--- config.mk ---
export PLATFORM = asap7
export DESIGN_NAME = exam_operand_sequencer
export DESIGN_NICKNAME = d
export VERILOG_FILES = /design/src/rtl/exam_operand_sequencer.sv
export SDC_FILE = /design/constraint.sdc
export NUM_CORES = 1
export LEC_CHECK = 0
export CORE_MARGIN = 1
export CORE_UTILIZATION = 50
export CORNER = TC
export CTS_BUF_LIST = BUFx16f_ASAP7_75t_R
export CTS_CLUSTER_SIZE = 28
export DETAILED_ROUTE_END_ITERATION = 7
export DONT_BUFFER_PORTS = 1
export GPL_ROUTABILITY_DRIVEN = 0
export PLACE_DENSITY = 0.76
export REMOVE_ABC_BUFFERS = 1
export SYNTH_ARGS = -nofsm -noshare
export SYNTH_HDL_FRONTEND = slang
export SYNTH_SLANG_ARGS = --single-unit
--- constraint.sdc ---
# times in ps, capacitances in fF
create_clock -name clk -period 989 [get_ports clk]
set_clock_uncertainty 15 [all_clocks]
set_input_delay 197.8 -clock clk [delete_from_list [all_inputs] [get_ports clk]]
set_output_delay 197.8 -clock clk [all_outputs]
set_load 1 [all_outputs]
--- src/rtl/exam_operand_sequencer.sv ---
// exam_operand_sequencer
// Operand loader and start/done handshake controller for a 16-bit compute unit.
// Four operands are captured from the switches, one per enter-key press and release.
// The controller then raises start and holds it until the unit reports done or a
// RUN-time budget expires. The selected result (g or h) is registered for display.
module exam_operand_sequencer #(
  parameter int              DATA_W  = 16,
  parameter int              TO_W    = 24,
  parameter logic [TO_W-1:0] TIMEOUT = 24'd10_000_000
) (
  input  logic              clk,
  input  logic              rst,
  input  logic [DATA_W-1:0] sw_data,
  input  logic              enter_n,
  input  logic              sel,
  input  logic              done,
  input  logic [DATA_W-1:0] g_in,
  input  logic [DATA_W-1:0] h_in,
  output logic [DATA_W-1:0] a,
  output logic [DATA_W-1:0] b,
  output logic [DATA_W-1:0] c,
  output logic [DATA_W-1:0] d,
  output logic              start,
  output logic [DATA_W-1:0] result,
  output logic [3:0]        step,
  output logic [3:0]        captured,
  output logic              done_led,
  output logic              timeout_err
);

  typedef enum logic [2:0] {
    LOAD_PRESS = 3'd0,
    LOAD_REL   = 3'd1,
    RUN        = 3'd2,
    DONE       = 3'd3,
    ERR        = 3'd4
  } state_t;

  localparam logic [TO_W-1:0] TO_ONE  = {{(TO_W-1){1'b0}}, 1'b1};
  localparam logic [TO_W-1:0] TO_LAST = TIMEOUT - TO_ONE;

  state_t            state_r;
  logic [1:0]        op_idx_r;
  logic [TO_W-1:0]   to_cnt_r;
  logic              en_meta_r;
  logic              en_sync_r;
  logic [DATA_W-1:0] a_r;
  logic [DATA_W-1:0] b_r;
  logic [DATA_W-1:0] c_r;
  logic [DATA_W-1:0] d_r;
  logic [DATA_W-1:0] result_r;
  logic              start_r;
  logic [3:0]        step_r;
  logic [3:0]        captured_r;
  logic              done_led_r;
  logic              timeout_err_r;

  // Two-flop synchronizer for the asynchronous enter key; resets to the released level.
  always_ff @(posedge clk or negedge rst) begin
    if (!rst) begin
      en_meta_r <= 1'b1;
      en_sync_r <= 1'b1;
    end else begin
      en_meta_r <= enter_n;
      en_sync_r <= en_meta_r;
    end
  end

  // Sequencer FSM. It holds the operand, result, progress and status registers.
  always_ff @(posedge clk or negedge rst) begin
    if (!rst) begin
      state_r       <= LOAD_PRESS;
      op_idx_r      <= 2'd0;
      to_cnt_r      <= {TO_W{1'b0}};
      a_r           <= {DATA_W{1'b0}};
      b_r           <= {DATA_W{1'b0}};
      c_r           <= {DATA_W{1'b0}};
      d_r           <= {DATA_W{1'b0}};
      result_r      <= {DATA_W{1'b0}};
      start_r       <= 1'b0;
      step_r        <= 4'b0001;
      captured_r    <= 4'b0000;
      done_led_r    <= 1'b0;
      timeout_err_r <= 1'b0;
    end else begin
      case (state_r)
        LOAD_PRESS: begin
          // Capture exactly once per press; the release wait below blocks repeats.
          if (!en_sync_r) begin
            case (op_idx_r)
              2'd0:    a_r <= sw_data;
              2'd1:    b_r <= sw_data;
              2'd2:    c_r <= sw_data;
              2'd3:    d_r <= sw_data;
              default: a_r <= a_r;
            endcase
            captured_r[op_idx_r] <= 1'b1;
            state_r              <= LOAD_REL;
          end
        end
        LOAD_REL: begin
          if (en_sync_r) begin
            if (op_idx_r == 2'd3) begin
              // The last operand is in; the operands freeze and start rises.
              state_r <= RUN;
              step_r  <= 4'b0000;
              start_r <= 1'b1;
            end else begin
              op_idx_r <= op_idx_r + 2'd1;
              step_r   <= {step_r[2:0], 1'b0};
              state_r  <= LOAD_PRESS;
            end
          end
        end
        RUN: begin
          result_r <= sel ? g_in : h_in;
          to_cnt_r <= to_cnt_r + TO_ONE;
          // done takes priority over a timeout that expires in the same cycle.
          if (done) begin
            state_r    <= DONE;
            done_led_r <= 1'b1;
          end else if (to_cnt_r == TO_LAST) begin
            state_r       <= ERR;
            start_r       <= 1'b0;
            timeout_err_r <= 1'b1;
          end
        end
        DONE: begin
          result_r   <= sel ? g_in : h_in;
          start_r    <= 1'b1;
          done_led_r <= 1'b1;
        end
        ERR: begin
          start_r       <= 1'b0;
          timeout_err_r <= 1'b1;
        end
        default: begin
          // Illegal encodings fall into the safe terminal error state.
          state_r       <= ERR;
          start_r       <= 1'b0;
          step_r        <= 4'b0000;
          timeout_err_r <= 1'b1;
        end
      endcase
    end
  end

  assign a           = a_r;
  assign b           = b_r;
  assign c           = c_r;
  assign d           = d_r;
  assign result      = result_r;
  assign start       = start_r;
  assign step        = step_r;
  assign captured    = captured_r;
  assign done_led    = done_led_r;
  assign timeout_err = timeout_err_r;

endmodule

==> impl_metrics.py, run 1 <==
metrics = {
    "finish": {
        "antenna_cells": 0,
        "fillers": 814,
        "layout.nets": 726,
        "drive_gt1_share_pct": 14.3,
        "stdcell_area_um2": 94.9,
        "syn_to_final_growth_pct": 15.4,
        "final-seq-area_um2": 46.2,
        "stdcell_count": 780,
        "multi_input_area_um2": 28.8,
    },
    "power_and_ir_drop": {
        "pwr_density_cell_nw_per_um2": 2930,
        "p_leak_nw": 69.7,
        "peakVddDrop_mv": 1.32,
        "power_w": 0.000278,
    },
    "global_route": {
        "grt_pass1_wl_mm": 2.48,
        "grt_pass1_vias": 4821,
        "grt_util_all_layers_pct": 8.73,
        "grt_max_degree": 123,
        "grt_overflow_total": 0,
    },
    "worst_setup_path": {
        "cpLargestDelayFamily": "simple AND/OR/NAND/NOR gates",
        "critPathBufInv": 1,
        "reg2reg_setup_slack_ps": 575,
        "required_ps": 1021,
        "critical_path_class": "reg -> reg",
        "crit_chain": "AND4x1, AND3x1, BUFx3, NOR2x1, AO21x1",
        "rr_endpoint": "b[10]",
        "start_kind": "flip-flop",
        "arrival_ps": 447,
        "endpoint_kind": "flip-flop",
        "r2r_cells": 5,
        "cpMaxStageDelayCell": "AND4x1",
        "cpPeakStageDelay_ps": 112,
        "worstPathMaxFanout": 26,
        "r2r-start": "state_r[1]",
    },
    "clock_network": {
        "cts_max_path_buffers": 2,
        "htreeDepth": 4,
        "cts_resized": 0,
        "cts_tree": "done",
        "cts_buffers": 17,
        "clk_pin_slew_ps": 10,
        "cts.sinks": 122,
        "clock_latency_ps": 58,
        "postCtsHoldBufs": 0,
        "cts-root-buf": "BUFx16f",
        "postCtsSetupBuffers": 0,
    },
    "floorplanning": {
        "die_h_um": 14.8,
        "placeableCoreArea_um2": 162,
        "dieArea_um2": 220,
        "rows": 47,
        "ios": 144,
        "chipWidth_um": 14.8,
        "start_util_pct": 50.6,
    },
    "synthesis": {
        "synth_top_cell_area_share_pct": 56.2,
        "synth_commonest_cells": "122 x DFFASRHQNx1, 120 x INVx1, 68 x AO21x1",
        "syn-cell-area_um2": 82.2,
        "synthArstFlopShare_pct": 100,
        "synthesis.instances": 557,
        "synth_area_leaders": "DFFASRHQNx1 56%, AO21x1 7.2%, INVx1 6.4%, NOR2x1 4.6%, NAND2x1 2.9%",
        "ys_types": 23,
        "yosysTopAreaCell": "DFFASRHQNx1",
        "synthFlopType": "DFFASRHQNx1",
        "synth-seq-cells": 122,
        "ys_seq_area_share_pct": 56.2,
        "yosysMostFrequentCell": "DFFASRHQNx1",
        "yosysWarnings": 1,
        "avgSynthCellArea_um2": 0.148,
    },
    "routing": {
        "drc": 0,
        "vias_per_cell": 6.66,
        "drt-pass1-iter-count": 3,
        "drt_wl_total_mm": 1.56,
        "drt-initial-drc-count": 117,
        "vias": 5191,
        "wire_per_inst_um": 2.00,
        "postRouteAntennaNets": 0,
    },
    "worst_hold_path": {
        "hold_start": "en_meta_r",
        "min_path_cells": 1,
        "worstHoldPathType": "reg -> reg",
        "holdPathEnd": "en_sync_r",
    },
    "timing": {
        "fin_tns_setup_ps": 0,
        "period_needed_ps": 414,
        "rsz0062_at_grt": "no",
        "worstMarginPinSlew_ps": 193,
        "setup_viol": 0,
        "hold_viol_final": 0,
        "max_freq_mhz": 2410,
        "relSlewSlack_pct": 39.8,
        "finalCritPeriodShare_pct": 41.9,
        "worst_slack_ps": 575,
        "slew_violations": 0,
    },
    "place": {
        "dp.cells": 748,
        "place_hpwl_mm": 1.12,
        "place_ws_ps": 587,
        "postPlaceCellArea_um2": 88.6,
        "portBuffers": 0,
    },
    "run_status": {
        "status": "finished, final reports clean",
    },
    "run": {
        "drv_cap": 0,
    },
}
worst reg2reg max path, stage delays in order, from the launching register on:
cell and delay, ps:
DFFASRHQNx1 94, AND4x1 113, AND3x1 69, BUFx3 57, NOR2x1 32, AO21x1 25
power breakdown:
group / switching, W / internal (W) / leakage (nW)
registers: 0.0000000782 / 0.0000868 / 18.4
logic: 0.00000399 / 0.000000558 / 41.8
clock network: 0.0000663 / 0.000121 / 9.46
total: 0.0000704 / 0.000208 / 69.7
registers in the layout, indices dropped and copies added, names as in the netlist, 2 cells and up:
name and cells:
op_idx_r 2, d 16, captured 4, step 4
b 16, to_cnt_r 24, a 16, state_r 3
result 16, c 16
per-layer routing:
layer	share of wire (%)	routed length [um]	vias to the layer above	GRT usage (%)
M3	48	751	405	16.5
M6	0	0	0	0
M2	35	541	2840	19.4
M4	13	198	79	4.02
M1	-	-	1867	-
M7	0	0	-	0
M5	4.3	67	0	3.43
worst max path at each step:
stage | slack, ps | depth (start not counted) | end | start
2_1_floorplan | 581 | 3 | captured[0] | state_r[1]
3_3_place_gp | 597 | 5 | b[10] | state_r[1]
3_5_place_dp | 587 | 4 | b[5] | state_r[1]
4_1_cts | 582 | 5 | b[10] | state_r[1]
5_1_grt | 564 | 5 | b[2] | state_r[1]
6_report | 575 | 5 | b[10] | state_r[1]
through the flow:
step                      hold WS [ps]  utilization [%]
final                             31.9             58.4
after global routing              33.7             58.4
after global placement            32.7             54.5
after CTS                         32.1             58.4
after detailed placement          32.4             54.5
after floorplan                   31.6                -
final cells by class:
type,instances,area share (%)
well taps,94,2.89
inverters,120,5.53
repair buffers,2,0.184
flip-flops and latches,122,48.7
clock inverters,15,0.922
tie cells,122,5.62
clock buffers,17,5.75
multi-input cells,288,30.4
cells by family (layout without fill, tap and decap cells):
| logic type | count (synthesis) | after routing | synth area share [%] |
|---|---|---|---|
| and+or+nand+nor | 147 | 147 | 16.1 |
| other | 1 | 122 | 0.0532 |
| buffers and inverters | 146 | 154 | 8.69 |
| DFF | 122 | 122 | 56.2 |
| AOI/OAI and AO/OA | 117 | 117 | 14.2 |
| xor gates and xnor gates | 24 | 24 | 4.70 |
placed cells by master (no fill, tap or decap), drive strengths merged:
| cell type | n |
|---|---|
| BUF | 19 |
| OR3 | 16 |
| AND3 | 18 |
| OR5 | 7 |
| OA211 | 19 |
| AND4 | 1 |
| AND2 | 18 |
| TIEHI | 122 |
| DFFASRHQN | 122 |
| OAI21 | 4 |
| XNOR2 | 10 |
| AOI21 | 17 |
| OR2 | 4 |
| NOR2 | 43 |
| INV | 135 |
| OR4 | 13 |
| AO21 | 68 |
| AO32 | 1 |
| NAND2 | 27 |
| OA21 | 5 |
| OAI22 | 3 |
| XOR2 | 14 |
Note: power is estimated with default switching activity, not from simulation.
==> inputs of run 2 (changes only) <==
==> constraint.sdc (replaced) <==
# times in ps, capacitances in fF
create_clock -name clk -period 420 [get_ports clk]
set_clock_uncertainty 15 [all_clocks]
set_input_delay 84 -clock clk [delete_from_list [all_inputs] [get_ports clk]]
set_output_delay 84 -clock clk [all_outputs]
set_load 1 [all_outputs]
==> run 2 against run 1 <==
Combinational power increased to 3.8 times the previous value. Global-route usage up 0.17 points. Flip-flop and latch count is the same. Power is 140% higher. Via count increased by 1.4%. Utilization rose by 0.39 points. Wire length fell by 0.51%. Sequential share of layout area fell by 0.32 points. Setup slack got worse by 520 ps. Largest cell class unchanged.
==> impl_metrics.py, run 2 (synthesized netlist as in run 1, its figures left out) <==
metrics = {
    "worst_setup_path": {
        "critPathBufInv": 0,
        "required_ps": 442,
        "cpLargestDelayFamily": "simple AND/OR/NAND/NOR gates",
        "crit_top_cell": "OR4x1",
        "critical_path_class": "reg -> reg",
        "cpPeakStageDelay_ps": 75,
        "start_kind": "flip-flop",
        "cpMaxStageDelayCell": "DFFASRHQNx1",
        "crit_chain": "OR4x1, OR4x1, OR5x1, OR3x1, XOR2x2",
        "arrival_ps": 384,
        "worstPathMaxFanout": 5,
        "endpoint_kind": "flip-flop",
    },
    "global_route": {
        "grt_util_all_layers_pct": 8.90,
        "grt_pass1_vias": 4838,
        "grt_max_degree": 123,
        "grt_overflow_total": 0,
        "grt_pass1_wl_mm": 2.53,
    },
    "clock_network": {
        "clk_pin_slew_ps": 11,
        "postCtsSetupBuffers": 0,
        "postCtsHoldBufs": 2,
        "cts-root-buf": "BUFx16f",
        "cts_buffers": 17,
        "cts.sinks": 122,
        "cts_max_path_buffers": 2,
        "htreeDepth": 4,
        "cts_tree": "done",
        "clock_latency_ps": 67,
    },
    "place": {
        "place_ws_ps": 63.4,
        "place_hpwl_mm": 1.10,
        "portBuffers": 0,
    },
    "timing": {
        "slew_violations": 0,
        "holdWs_ps": 6.60,
        "relSlewSlack_pct": 37.8,
        "finalCritPeriodShare_pct": 86.1,
        "hold_viol_final": 0,
        "period_needed_ps": 362,
        "max_freq_mhz": 2760,
        "rsz0062_at_grt": "no",
        "worstMarginPinSlew_ps": 199,
        "setup_viol": 0,
        "fin_tns_setup_ps": 0,
        "worst_slack_ps": 58.3,
    },
    "floorplanning": {
        "chipWidth_um": 14.8,
        "start_util_pct": 50.6,
        "dieArea_um2": 220,
        "die_h_um": 14.8,
        "rows": 47,
        "placeableCoreArea_um2": 162,
        "ios": 144,
    },
    "finish": {
        "largest_reg_flops": 24,
        "drive_gt1_share_pct": 15.4,
        "antenna_cells": 0,
        "layout_common_cells": "122 x DFFASRHQNx1, 122 x TIEHIx1, 121 x INVx1",
        "layout.nets": 730,
        "syn_to_final_growth_pct": 16.1,
        "top_register": "to_cnt_r",
    },
    "power_and_ir_drop": {
        "p_sw_w": 0.000182,
        "seqPwrFrac_pct": 30.3,
        "p_int_w": 0.000494,
        "p_leak_nw": 70.8,
        "pwr_density_cell_nw_per_um2": 7080,
        "p_comb_share_pct": 2.6,
        "p_clk_share_pct": 67.1,
        "swShare_pct": 26.9,
        "peakVddDrop_mv": 2.86,
    },
    "routing": {
        "vias_per_cell": 6.71,
        "wire_per_inst_um": 1.98,
        "drt_wl_total_mm": 1.55,
        "wl_m4_um": 214,
        "vias": 5262,
        "drc": 0,
        "drt-pass1-iter-count": 3,
        "drt-initial-drc-count": 109,
        "dr_wl_m3_um": 726,
        "m2Wirelength_um": 536,
        "postRouteAntennaNets": 0,
    },
    "run": {
        "drv_cap": 0,
    },
    "worst_hold_path": {
        "worstHoldPathType": "in -> reg",
    },
    "run_status": {
        "status": "finished, final reports clean",
    },
}
-- run 2: changes by cell type in the layout (fill, tap and decap cells not counted), sizes merged --
cell and change:
BUF +4
-- run 2: through the flow --
step | power (W) | cell area (um^2) | util [%] | cells
4_1_cts | 0.000679 | 95.5 | 58.8 | 784
5_1_grt | 0.000694 | 95.5 | 58.8 | 784
6_report | 0.000676 | 95.5 | 58.8 | 784
2_1_floorplan | 0.000218 | 85.6 | - | 652
3_3_place_gp | 0.000219 | 88.7 | 54.6 | 750
3_5_place_dp | 0.000219 | 88.7 | 54.6 | 750
-- run 2: metal layers --
metal	part of all wire, %	up-vias	global-route usage, %
M4	14	79	4.53
M6	0	0	0
M1	-	1876	-
M5	4.8	0	3.58
M7	0	-	0
M3	47	421	16.4
M2	35	2886	19.7
-- run 2: path summary, 6_finish.rpt --
path	depth (start not counted)	start	slack (ps)	endpoint
worst max-delay path	5	to_cnt_r[0]	58	to_cnt_r[20]
worst min-delay path	1	sw_data[2]	7	a[2]
worst max register to register	5	to_cnt_r[0]	58	to_cnt_r[20]
worst min register to register	1	en_meta_r	32	en_sync_r
max in group asynchronous	1	rst	250	en_meta_r
min in group asynchronous	1	rst	16	d[13]
-- run 2: layout make-up --
type	count	area, um^2
clock buffers	17	5.45
flip-flops and latches	122	46.2
repair buffers	6	0.598
tie cells	122	5.34
fillers	757	66.9
clock inverters	15	1.08
multi-input cells	288	28.8
well taps	94	2.74
inverters	120	5.25
-- run 2: power groups by stage --
stage	Clock, W	Sequential (W)	Combinational [W]
6_report	0.000454	0.000205	0.0000176
5_1_grt	0.000470	0.000204	0.0000195
4_1_cts	0.000457	0.000205	0.0000173
3_5_place_dp	0	0.000208	0.0000102
3_3_place_gp	0	0.000208	0.0000101
2_1_floorplan	0	0.000208	0.0000100
